### src/rtl/os_sched_pkg.sv
// Shared types and sizing helpers for the output-stationary array scheduler.
package os_sched_pkg;

    typedef enum logic [2:0] {
        IDLE  = 3'd0,
        FEED  = 3'd1,
        FLUSH = 3'd2,
        DRAIN = 3'd3,
        DONE  = 3'd4
    } state_t;

    localparam int JOB_CYC_W = 16;

    // Phase counter width: wide enough for the longest phase at the maximum job depth.
    function automatic int cnt_width(input int k_w, input int n, input int pe_lat);
        return k_w + $clog2(4 * n + pe_lat) + 1;
    endfunction

    // Operands skew across N lanes, so the last lane finishes N-1 cycles after the first.
    function automatic int feed_len(input int k, input int n);
        return k + n - 1;
    endfunction

    // Last products must cross the array diagonal and clear the PE pipeline.
    function automatic int flush_len(input int n, input int pe_lat);
        return 2 * (n - 1) + pe_lat;
    endfunction

    // Init sweep skew plus pipeline, then N result words per row.
    function automatic int drain_len(input int n, input int pe_lat);
        return (n - 1) + pe_lat + n;
    endfunction

endpackage

### src/rtl/os_skew_window.sv
// Per-lane window detector: win is high while base <= c < base + len and en is set.
module os_skew_window #(
    parameter int CW = 8
) (
    input  logic          en,
    input  logic [CW-1:0] c,
    input  logic [CW-1:0] base,
    input  logic [CW-1:0] len,
    output logic          win
);

    logic [CW:0] stop;

    // One extra bit keeps base + len from wrapping at the top of the counter range.
    assign stop = {1'b0, base} + {1'b0, len};
    assign win  = en && (c >= base) && ({1'b0, c} < stop);

endmodule

### src/rtl/os_array_scheduler.sv
// Job sequencer for an N x N output-stationary systolic array: skewed feeds,
// flush, zero-operand init sweep that dumps results, then a done pulse.
module os_array_scheduler
    import os_sched_pkg::*;
#(
    parameter int N      = 4,
    parameter int K_W    = 8,
    parameter int PE_LAT = 2
) (
    input  logic                 clk,
    input  logic                 rst_n,
    input  logic                 start,
    input  logic [K_W-1:0]       k_len,
    input  logic                 abort,
    output logic                 ready,
    output logic                 busy,
    output logic [N-1:0]         feed_row_en,
    output logic [N-1:0]         feed_col_en,
    output logic [N-1:0]         init_row,
    output logic [N-1:0]         res_valid,
    output logic [$clog2(N)-1:0] res_idx,
    output logic                 done,
    output logic                 err_klen,
    output logic [15:0]          job_cycles
);

    localparam int IW = $clog2(N);
    localparam int CW = cnt_width(K_W, N, PE_LAT);
    localparam logic [CW-1:0] FLUSH_LAST = CW'(flush_len(N, PE_LAT) - 1);
    localparam logic [CW-1:0] DRAIN_LAST = CW'(drain_len(N, PE_LAT) - 1);

    state_t               state_q, state_d;
    logic [CW-1:0]        c_q, c_d;
    logic [K_W-1:0]       k_q, k_d;
    logic [JOB_CYC_W-1:0] cyc_q, cyc_d;
    logic [JOB_CYC_W-1:0] job_cycles_q, job_cycles_d;
    logic                 err_d;
    logic [CW-1:0]        feed_last;

    logic                 ready_q, busy_q, done_q, err_klen_q;
    logic [N-1:0]         row_q, col_q, init_q, valid_q;
    logic [IW-1:0]        idx_q, idx_d;

    logic [N-1:0]         row_win, col_win, init_win, valid_win;
    logic                 feed_en, init_en, drain_en;

    assign feed_last = CW'(k_q) + CW'(N - 2);

    // Next-state logic: phase sequencing, job acceptance and abort.
    always_comb begin
        state_d = state_q;
        k_d     = k_q;
        err_d   = 1'b0;
        case (state_q)
            IDLE: begin
                if (start) begin
                    if (k_len != '0) begin
                        state_d = FEED;
                        k_d     = k_len;
                    end else begin
                        err_d = 1'b1;
                    end
                end
            end
            FEED: begin
                if (abort)                  state_d = IDLE;
                else if (c_q == feed_last)  state_d = FLUSH;
            end
            FLUSH: begin
                if (abort)                  state_d = IDLE;
                else if (c_q == FLUSH_LAST) state_d = DRAIN;
            end
            DRAIN: begin
                if (abort)                  state_d = IDLE;
                else if (c_q == DRAIN_LAST) state_d = DONE;
            end
            DONE:    state_d = IDLE;
            default: state_d = IDLE;
        endcase
    end

    // Phase counter restarts on every state change; busy-cycle counter saturates.
    always_comb begin
        c_d          = c_q + CW'(1);
        cyc_d        = (cyc_q == '1) ? cyc_q : cyc_q + JOB_CYC_W'(1);
        job_cycles_d = job_cycles_q;
        if (state_d == IDLE || state_d != state_q) c_d = '0;
        if (state_d == IDLE) cyc_d = '0;
        if (state_d == DONE) job_cycles_d = cyc_d;
    end

    // Lane windows are evaluated on the next state so the outputs line up with it.
    assign feed_en  = (state_d == FEED);
    assign init_en  = (state_d == FEED) || (state_d == DRAIN);
    assign drain_en = (state_d == DRAIN);

    generate
        for (genvar gi = 0; gi < N; gi++) begin : g_lane
            os_skew_window #(.CW(CW)) u_row (
                .en(feed_en), .c(c_d), .base(CW'(gi)), .len(CW'(k_d)), .win(row_win[gi])
            );
            os_skew_window #(.CW(CW)) u_col (
                .en(feed_en), .c(c_d), .base(CW'(gi)), .len(CW'(k_d)), .win(col_win[gi])
            );
            os_skew_window #(.CW(CW)) u_init (
                .en(init_en), .c(c_d), .base(CW'(gi)), .len(CW'(1)), .win(init_win[gi])
            );
            os_skew_window #(.CW(CW)) u_valid (
                .en(drain_en), .c(c_d), .base(CW'(gi + PE_LAT)), .len(CW'(N)), .win(valid_win[gi])
            );
        end
    endgenerate

    // Result index follows the lowest row whose result window is open.
    always_comb begin
        idx_d = '0;
        for (int i = N - 1; i >= 0; i--) begin
            if (valid_win[i]) idx_d = IW'(N - 1 - (int'(c_d) - i - PE_LAT));
        end
    end

    // State, counters and all registered outputs.
    always_ff @(posedge clk or negedge rst_n) begin
        if (!rst_n) begin
            state_q      <= IDLE;
            c_q          <= '0;
            k_q          <= '0;
            cyc_q        <= '0;
            job_cycles_q <= '0;
            ready_q      <= 1'b1;
            busy_q       <= 1'b0;
            done_q       <= 1'b0;
            err_klen_q   <= 1'b0;
            row_q        <= '0;
            col_q        <= '0;
            init_q       <= '0;
            valid_q      <= '0;
            idx_q        <= '0;
        end else begin
            state_q      <= state_d;
            c_q          <= c_d;
            k_q          <= k_d;
            cyc_q        <= cyc_d;
            job_cycles_q <= job_cycles_d;
            ready_q      <= (state_d == IDLE);
            busy_q       <= (state_d != IDLE);
            done_q       <= (state_d == DONE);
            err_klen_q   <= err_d;
            row_q        <= row_win;
            col_q        <= col_win;
            init_q       <= init_win;
            valid_q      <= valid_win;
            idx_q        <= idx_d;
        end
    end

    assign ready       = ready_q;
    assign busy        = busy_q;
    assign done        = done_q;
    assign err_klen    = err_klen_q;
    assign feed_row_en = row_q;
    assign feed_col_en = col_q;
    assign init_row    = init_q;
    assign res_valid   = valid_q;
    assign res_idx     = idx_q;
    assign job_cycles  = job_cycles_q;

endmodule

### config.mk
export PLATFORM = asap7
export DESIGN_NAME = os_array_scheduler
export DESIGN_NICKNAME = d
export VERILOG_FILES = /design/src/rtl/os_sched_pkg.sv /design/src/rtl/os_skew_window.sv /design/src/rtl/os_array_scheduler.sv
export SDC_FILE = /design/constraint.sdc
export NUM_CORES = 1
export LEC_CHECK = 0
export BUFFER_PORTS_ARGS = -buffer_cell BUFx2_ASAP7_75t_R
export CORE_UTILIZATION = 50
export CORNER = TC
export CTS_CLUSTER_DIAMETER = 8
export DETAILED_ROUTE_END_ITERATION = 8
export PLACE_DENSITY_LB_ADDON = 0.25
export SKIP_CTS_REPAIR_TIMING = 1
export SLEW_MARGIN = 10
export SYNTH_ARGS = -nofsm -noshare
export SYNTH_HDL_FRONTEND = slang
export SYNTH_HIERARCHICAL = 1
export SYNTH_MINIMUM_KEEP_SIZE = 0
export SYNTH_SLANG_ARGS = --single-unit
### constraint.sdc
# times in ps, capacitances in fF
create_clock -name clk -period 1230 [get_ports clk]
set_clock_uncertainty 10 [all_clocks]
set_input_delay 246 -clock clk [delete_from_list [all_inputs] [get_ports clk]]
set_output_delay 246 -clock clk [all_outputs]
set_load 2 [all_outputs]
==> run metrics, run 1 <==
unrepaired setup endpoints after global routing=no; Fillers=~4600; crit end category=flop; reg2reg start=k_q[1]$_DFF_PN0_; H-tree Lvls=3; Die X=29.47 um; DR iter-0 viols=about 490; Multi-input gate area=between 300 and 400 sq um; relative slew slack=19.35%; TritonCTS Buffers=9; Seq. cell area=between 20 and 30 sq um; Mapped Cells=around 3200; placed cell areas=between 400 and 500 sq um; Max-Cap Viols=0; CP required=roughly 1300 ps; setup TNS=0 ps; Distinct cells, synth=between 50 and 60; Via density=5.550; Mapped Area=roughly 380 sq um; most common cell after layout, fill and taps aside=TIELOx1; Pins Over Slew Limit=0; Final Hold Viols=0; Worst setup SP type=flop; vias in the first global route=26905; status=finished clean; crit path DAT=between 900 and 1000 ps; CP endpoint=res_idx[1]$_DFF_PN0_; DRT Wirelength=6.922 mm; Post-synth ARST share=100.0%; vias after detailed routing=30110; M4 WL=between 300 and 400 um; Worst-Margin Slew=approximately 260 ps; post-route total power=about 620 uW; Clock Sinks=78; DRT antenna net count=0; core area=approximately 750 sq um; Nets=5195; Clock transition at path regs=roughly 20 ps; Final Wtd Congestion=0.5534; CTS Root Cell=BUFx8; PortBufs=49; Area Overhead vs Synth=26.09%; Final Core Density=a little under two thirds; Setup CP Type=flop to flop; wl on M2=~2.6 mm; Clk Latency, worst-skew pair=59 ps; M3 Wirelength=3.852 mm; CP Max Fanout=30; most frequent cells in the layout=TIELOx1, INVx1, XOR2x2; Critical R2R Capture=res_idx[1]$_DFF_PN0_; diodes inserted=0; placed cell count=between 5000 and 6000; worst setup path start=k_q[1]$_DFF_PN0_; Leak Pwr=0.3944 uW; worst min-delay path class=flop to flop; Yosys reg bits=between 70 and 80; Peak VDD IR=between 1 and 1.5 mV; grt ovf=0; flop2flop setup slack=approximately 360 ps; synthesized area per cell=0.1192 sq um; # IOs=50; Die Ht=around 29 um; pin count of the biggest net entering global routing=72; Max Buffers Root-to-Sink=2; starting density of the core=around 50%; fraction of layout cells with a size suffix above 1=about a third; reg2reg path depth=19; Max Clk Rate=between 1000 and 1500 MHz; Post-synth top flop=DFFASRHQNx1; min Tclk post-route=873.0 ps; PD cells=1305 nW/um^2; final worst path period share=between 70% and 80%; CTS tree=built; number of remaining DRC errors=0; first-pass GRT wire length=11.49 mm; sequential share of the synthesized area=under 10%; fin area=~480 sq um; full die area=868.7 sq um; Finish-stage setup viols=0; final non-filler cell total=approximately 5400; # rows=between 100 and 150; DRT Pass-1 Iters=4; HPWL after DPL=5.495 mm; routed len/inst=between 1 and 1.5 um; GRT Total Usage=about 10%; YS warnings=between 40 and 50
[per-layer routing]
metal | vias up | track usage [%] | part of all wire [%]
M7 | - | 0 | 0
M1 | 13194 | - | -
M5 | 0 | 0.8458 | 0.69
M6 | 0 | 0 | 0
M4 | 48 | 0.8748 | 5.6
M2 | 16063 | 21.40 | 38
M3 | 805 | 23.20 | 56
[stage by stage]
step                hold WS [ps]  worst slack, ps
floorplan                  46.11            204.6
global placement           51.46            306.6
detailed placement         51.11            303.9
CTS                        50.76            354.4
global route               54.01            327.4
finish                     49.59            357.0
[state kept, by name (all words and copies together), names as in the netlist]
| name | flops |
|---|---|
| busy | 1 |
| c_q | 14 |
| cyc_q | 16 |
| done | 1 |
| err_klen | 1 |
| feed_col_en | 4 |
| feed_row_en | 4 |
| init_row | 4 |
| job_cycles | 16 |
| k_q | 8 |
| ready | 1 |
| res_idx | 2 |
| res_valid | 4 |
| state_q | 2 |
[kinds of logic (layout without fill, tap and decap cells)]
family | after synthesis | count (layout) | share of synthesized area (%)
flops | 78 | 78 | 7.835
fa+ha+maj | 240 | 240 | 8.654
other cells | 2 | 1950 | 0.02318
xor+xnor | 600 | 600 | 26.00
buf+inv | 411 | 468 | 5.084
simple gates | 860 | 860 | 20.82
compound gates | 976 | 976 | 31.58
[cells in the mapped netlist, drive strengths merged (17+ instances only)]
| cell type | n | area share [%] |
|---|---|---|
| AND2 | 247 | 5.7 |
| BUF | 29 | 0.65 |
| MAJ | 224 | 7.8 |
| OR2 | 152 | 3.5 |
| AND5 | 19 | 0.59 |
| AOI22 | 48 | 1.9 |
| DFFASRHQN | 78 | 7.8 |
| OAI21 | 59 | 1.8 |
| AOI21 | 40 | 1.2 |
| OA211 | 128 | 4.0 |
| AO22 | 89 | 3.1 |
| NOR2 | 25 | 0.58 |
| AO21 | 279 | 6.5 |
| AND3 | 75 | 1.7 |
| OR4 | 23 | 0.63 |
| AOI221 | 17 | 0.92 |
| XNOR2 | 283 | 12 |
| AO221 | 112 | 4.6 |
| OA21 | 117 | 3.2 |
| XOR2 | 317 | 14 |
| OR3 | 70 | 1.6 |
| AO211 | 19 | 1.2 |
| INV | 382 | 4.4 |
| NAND2 | 155 | 3.6 |
| AND4 | 83 | 2.4 |
[report_power, final]
group | internal (uW) | switching (uW)
Sequential | 47.8 | 3.93
Clock | 31.5 | 33.7
Combinational | 269 | 235
[layout make-up]
cell class	count	area share [%]
clock buffer	11	0.3891
inverter	382	3.514
multi-input combinational	2676	69.04
tap	253	1.550
sequential	78	6.213
timing repair buffer	70	1.177
tie	1950	17.92
clock inverter	5	0.1900
[how the worst min path moves through the flow]
| stage | startpoint | to | slack [ps] | cells after the start |
|---|---|---|---|---|
| after global placement | job_cycles[15]$_DFFE_PN0P_ | job_cycles[15]$_DFFE_PN0P_ | 51 | 1 |
| after detailed placement | job_cycles[15]$_DFFE_PN0P_ | job_cycles[15]$_DFFE_PN0P_ | 51 | 1 |
| after global routing | job_cycles[15]$_DFFE_PN0P_ | job_cycles[15]$_DFFE_PN0P_ | 54 | 1 |
| final | job_cycles[15]$_DFFE_PN0P_ | job_cycles[15]$_DFFE_PN0P_ | 50 | 1 |
| after floorplan | job_cycles[15]$_DFFE_PN0P_ | job_cycles[15]$_DFFE_PN0P_ | 46 | 1 |
| after CTS | job_cycles[15]$_DFFE_PN0P_ | job_cycles[15]$_DFFE_PN0P_ | 51 | 1 |
[worst max-delay path, cell delays in order (launching register included)]
cell and delay, ps:
DFFASRHQNx1 95, OR5x1 70, OR3x1 36, AO32x1 31
OR5x1 59, NAND2x1 26, AO21x1 71, AND3x1 116
BUFx6f 59, XOR2x2 32, OR3x1 15, AO21x1 19
AO21x1 20, AOI22x1 11, AO221x1 36, OA211x2 37
AO21x2 33, AND2x2 25, AOI21x1 11, AO32x2 30
No activity file was read; power rests on OpenSTA's default activity.
==> run 2: changes to the inputs <==
--- a/config.mk
+++ b/config.mk
@@ -5,6 +5,7 @@
 export SDC_FILE = /design/constraint.sdc
 export NUM_CORES = 1
 export LEC_CHECK = 0
+export ABC_AREA = 1
 export BUFFER_PORTS_ARGS = -buffer_cell BUFx2_ASAP7_75t_R
 export CORE_UTILIZATION = 50
 export CORNER = TC
==> constraint.sdc (replaced) <==
# times in ps, capacitances in fF
create_clock -name clk -period 750 [get_ports clk]
set_clock_uncertainty 10 [all_clocks]
set_input_delay 150 -clock clk [delete_from_list [all_inputs] [get_ports clk]]
set_output_delay 150 -clock clk [all_outputs]
set_load 2 [all_outputs]
==> run 2 against run 1 <==
Flip-flop and latch count unchanged. Sequential share of layout area down 1.6 points. Core utilization down 9.0 points. Combinational power rose to 2.7 times the previous value. Register-to-register slack worse by 320 ps. Critical endpoint is now res_idx[0]$_DFF_PN0_. Maximum frequency up 22%. Hold slack better by 10 ps. Sequential power up 66%. Synthesized cell count up 76%. Largest power group unchanged. Non-clock buffer count up 70.
==> run metrics, run 2 <==
core area=about 1200 sq um; YS warnings=48; Final Wtd Congestion=roughly 0.58; Worst setup SP type=flop; hold path start=job_cycles[13]$_DFFE_PN0P_; Final Core Density=between 50% and 60%; Die X=36.54 um; fin area=roughly 650 sq um; fraction of layout cells with a size suffix above 1=approximately a fifth; reg2reg start=k_q[2]$_DFF_PN0_; top-area cell type share of the netlist area=a little over an eighth; Post-synth top flop=DFFASRHQNx1; Clk Latency, worst-skew pair=~60 ps; H-tree Lvls=3; Setup CP Type=flop to flop; dominant cell type by area after synthesis=OAI21x1; Worst-Margin Slew=approximately 160 ps; DRT Pass-1 Iters=4; CTS tree=built; CP max stage delay=between 70 and 80 ps; Fillers=~7000; worst min-delay path class=flop to flop; first-pass GRT wire length=roughly 19 mm; GRT Total Usage=between 10% and 20%; placed cell areas=roughly 640 sq um; Peak VDD IR=around 1.3 mV; DRT antenna net count=0; pin count of the biggest net entering global routing=44; Mapped Area=596.6 sq um; CTS Root Cell=BUFx8; relative slew slack=48.89%; Distinct cells, synth=41; TritonCTS Buffers=9; Max Buffers Root-to-Sink=2; Max Clk Rate=around 1400 MHz; diodes inserted=0; min Tclk post-route=717.5 ps; vias in the first global route=around 40000; most frequent cells in the layout=TIELOx1, INVx1, NOR2x1; most common cell after layout, fill and taps aside=TIELOx1; synthesized area per cell=0.1073 sq um; unrepaired setup endpoints after global routing=no; # IOs=50; Worst path slowest cell=DFFASRHQNx1; final worst path period share=between 90% and 100%; sequential share of the synthesized area=4.956%; Via density=6.339; Nets=around 6600; routed len/inst=between 1.5 and 2 um; Area Overhead vs Synth=8.375%; most frequent CP cell=INVx1; status=finished clean; Leak Pwr=roughly 0.54 uW; crit path DAT=747 ps; Multi-input gate area=between 500 and 600 sq um; Die Ht=36.54 um; Post-synth ARST share=100.0%; Seq. cell area=between 20 and 30 sq um; Final Hold Viols=0; Pins Over Slew Limit=0; top post-synthesis cells by area=OAI21x1, NOR2x1, NAND2x1, AOI21x1, XOR2x2; crit end category=flop; PD cells=between 2000 and 2500 nW/um^2; Finish-stage setup viols=0; Hold Slack=about 60 ps; M3 Wirelength=roughly 6 mm; full die area=between 1000 and 1500 sq um; M4 WL=~730 um; starting density of the core=between 50% and 60%; number of remaining DRC errors=0; CP required=779 ps; Mapped Cells=5561; Clock transition at path regs=between 20 and 25 ps; DRT Wirelength=around 12 mm; HPWL after DPL=~10 mm; Max-Cap Viols=0; PortBufs=between 40 and 50; Yosys reg bits=between 70 and 80; post-route total power=around 1600 uW; top cells by count, synth=INVx1, NOR2x1, NAND2x1, OAI21x1, AOI21x1; Clock Sinks=between 70 and 80; count leader, synth=INVx1; grt ovf=0; vias after detailed routing=43794; # rows=around 130; wl on M2=roughly 4.8 mm; worst setup path start=k_q[2]$_DFF_PN0_; CP Max Fanout=9; DR iter-0 viols=460
## run 2: cell count changes after synthesis, moves of 120 or more
cell,delta
NAND2x2,+130
OAI21x1,+623
INVx1,+472
AO21x1,-124
OA211x2,-128
AND2x2,-162
OR2x2,-120
NAND2x1,+617
AOI21x1,+506
NOR2x1,+772
MAJx2,-128
## run 2: area by class of cell
type                    count  area share [%]
clock buffers               9          0.2435
clock inverters             7          0.1872
inverters                 918           6.472
multi-input cells        4393           78.01
flip-flops and latches     78           4.573
well taps                 318           1.434
tie cells                1046           7.076
repair buffers            140           2.002
## run 2: per-stage QoR
step / setup slack, ps / setup TNS (ps) / cells
2_1_floorplan: -21.76 / -36.72 / 6605
3_3_place_gp: 11.31 / 0 / 6893
3_5_place_dp: 7.117 / 0 / 6893
4_1_cts: 34.76 / 0 / 6909
5_1_grt: 0.8903 / 0 / 6909
6_report: 32.52 / 0 / 6909
## run 2: worst max-delay path: cells and delay by family (launching register included)
kind / cells / cell delay [ps]
AND/OR/NAND/NOR: 15 / 300
buffers and inverters: 7 / 119
flip-flops: 1 / 74
AO/OA/AOI/OAI: 9 / 154
XOR/XNOR: 1 / 29
## run 2: metal layers
metal  part of all wire [%]  GRT usage, %  vias to the layer above
M7                        0             0                        -
M6                        0             0                        0
M5                     0.45        0.5302                        0
M4                      6.3        0.6258                       40
M3                       52         22.78                     1380
M2                       42         26.20                    23908
M1                        -             -                    18466
## run 2: path summary, 6_finish.rpt
check | depth (start not counted) | end | slack (ps)
worst max-delay path | 32 | res_idx[0]$_DFF_PN0_ | 33
worst min-delay path | 2 | job_cycles[13]$_DFFE_PN0P_ | 60
worst max register to register | 32 | res_idx[0]$_DFF_PN0_ | 33
worst min register to register | 2 | job_cycles[13]$_DFFE_PN0P_ | 60
max in group asynchronous | 2 | res_valid[1]$_DFF_PN0_ | 489
min in group asynchronous | 1 | feed_col_en[3]$_DFF_PN0_ | 96
## run 2: cells by family (layout without fill, tap and decap cells)
group / Yosys count / count (layout) / share of synthesized area, %
xor+xnor: 580 / 580 / 15.76
flops: 78 / 78 / 4.956
simple gates: 2203 / 2203 / 36.70
compound gates: 1498 / 1498 / 29.39
buf+inv: 1088 / 1074 / 10.52
other cells: 2 / 1046 / 0.01466
fa+ha+maj: 112 / 112 / 2.659
## run 2: power by group
| group | internal [uW] | total (uW) | leakage, uW | switching (uW) |
|---|---|---|---|---|
| Sequential | 80.6 | 85.6 | 0.0117 | 4.98 |
| Combinational | 511 | 1350 | 0.527 | 842 |
| Clock | 47.6 | 114 | 0.00316 | 66.0 |
| Total | 639 | 1550 | 0.542 | 913 |
==> run 3: changes to the inputs <==
==> constraint.sdc (replaced) <==
# times in ps, capacitances in fF
create_clock -name clk -period 890 [get_ports clk]
set_clock_uncertainty 10 [all_clocks]
set_input_delay 178 -clock clk [delete_from_list [all_inputs] [get_ports clk]]
set_output_delay 178 -clock clk [all_outputs]
set_load 2 [all_outputs]
==> run 3 against run 2 <==
Non-clock buffer count down 51. Critical path depth down 1. Worst setup slack better by 67 ps. Sequential share of layout area about the same. Critical path type unchanged. Via count down 1.2%. Core utilization down 0.41 points.
==> run metrics, run 3 (synthesis results as in run 2) <==
DR iter-0 viols=just under 500; Bufs and invs on worst path=4; DRT Pass-1 Iters=4; PortBufs=between 40 and 50; starting density of the core=about half; Max-Cap Viols=0; worst min-delay path class=flop to flop; Die X=approximately 37 um; DRT antenna net count=0; most common cell after layout, fill and taps aside=TIELOx1; Worst-Margin Slew=between 200 and 250 ps; Max Buffers Root-to-Sink=2; core area=between 1000 and 1500 sq um; post-route total power=around 1300 uW; setup TNS=0 ps; Clock Sinks=between 70 and 80; Worst setup SP type=flop; fin area=between 600 and 700 sq um; routed len/inst=about 1.7 um; # IOs=50; relative slew slack=34.07%; Pins Over Slew Limit=0; number of remaining DRC errors=0; status=finished clean; Area Overhead vs Synth=7.554%; placed cell areas=roughly 640 sq um; Max Clk Rate=about 1300 MHz; Die Ht=36.54 um; most frequent CP cell=NOR2x1; placed cell count=a little under 7000; vias in the first global route=about 40000; HPWL after DPL=between 10 and 15 mm; TritonCTS Buffers=9; kind of cell adding the most delay to the critical path=simple AND/OR/NAND/NOR gates; grt ovf=0; Clk Latency, worst-skew pair=61 ps; PD cells=between 2000 and 2500 nW/um^2; pin count of the biggest net entering global routing=64; H-tree Lvls=3; Clock transition at path regs=around 21 ps; Final Hold Viols=0; Nets=6563; fraction of layout cells with a size suffix above 1=18.01%; Leak Pwr=between 0.5 and 0.6 uW; vias after detailed routing=between 40000 and 50000; final worst setup slack=approximately 99 ps; # rows=127; Finish-stage setup viols=0; final worst path period share=between 80% and 90%; DRT Wirelength=about 11 mm; CP required=920 ps; Fillers=6926; full die area=1335 sq um; min Tclk post-route=roughly 800 ps; post-place setup slack=between 50 and 60 ps; crit path DAT=a little over 800 ps; Peak VDD IR=a little over 1 mV; diodes inserted=0; Final Wtd Congestion=~0.60; final non-filler cell total=6858; GRT Total Usage=about a tenth; CP Max Fanout=22; first-pass GRT wire length=18.80 mm; CP max stage delay=between 80 and 90 ps; CTS tree=built; unrepaired setup endpoints after global routing=no; Worst path slowest cell=DFFASRHQNx1; CTS Root Cell=BUFx8; Setup CP Type=flop to flop; most frequent cells in the layout=TIELOx1, INVx1, NOR2x1; crit end category=flop; Via density=6.309
==> run 3: worst register-to-register path, delay by kind of cell (launching register included) <==
family / cells / stage delay [ps]
AO/OA/AOI/OAI: 7 / 115
XOR/XNOR: 1 / 29
buffers and inverters: 4 / 86
flip-flops: 1 / 83
AND/OR/NAND/NOR: 19 / 448
==> run 3: power breakdown <==
part           internal, uW  switching, uW  total [uW]  leakage, uW
Combinational           426            706        1130        0.516
Sequential             68.0           4.88        72.9       0.0117
Clock                  40.0           53.2        93.2      0.00313
Total                   534            764        1300        0.531
==> run 3: routing by layer <==
metal	wire, um	share of wire (%)	track usage (%)	up-vias
M1	-	-	-	18369
M2	4694	41	25.73	23451
M3	5906	51	22.66	1385
M4	788	6.9	1.098	61
M5	80	0.70	0.7493	2
M6	3	0.026	0	0
M7	0	0	0	-
==> run 3: final timing paths <==
kind,startpoint,to,slack [ps],cells past startpoint
max,k_q[4]$_DFF_PN0_,res_idx[1]$_DFF_PN0_,99,31
min,job_cycles[14]$_DFFE_PN0P_,job_cycles[14]$_DFFE_PN0P_,59,2
max reg2reg,k_q[4]$_DFF_PN0_,res_idx[1]$_DFF_PN0_,99,31
min reg2reg,job_cycles[14]$_DFFE_PN0P_,job_cycles[14]$_DFFE_PN0P_,59,2
max in group asynchronous,rst_n,ready$_DFF_PN1_,585,2
min in group asynchronous,rst_n,feed_row_en[3]$_DFF_PN0_,111,1
==> run 3: area by class of cell <==
cell class | count | area (sq um) | area share, %
tie | 1046 | 45.75 | 7.130
clock inverter | 7 | 1.414 | 0.2204
tap | 318 | 9.273 | 1.445
clock buffer | 9 | 1.575 | 0.2454
multi-input combinational | 4393 | 504.3 | 78.59
sequential | 78 | 29.57 | 4.608
timing repair buffer | 89 | 8.019 | 1.250
inverter | 918 | 41.82 | 6.516
==> run 3: through the flow <==
stage	util, %	hold slack [ps]
after global placement	53.98	60.07
after floorplan	-	63.83
after global routing	54.23	60.20
after detailed placement	53.98	60.29
final	54.23	59.24
after CTS	54.23	60.16
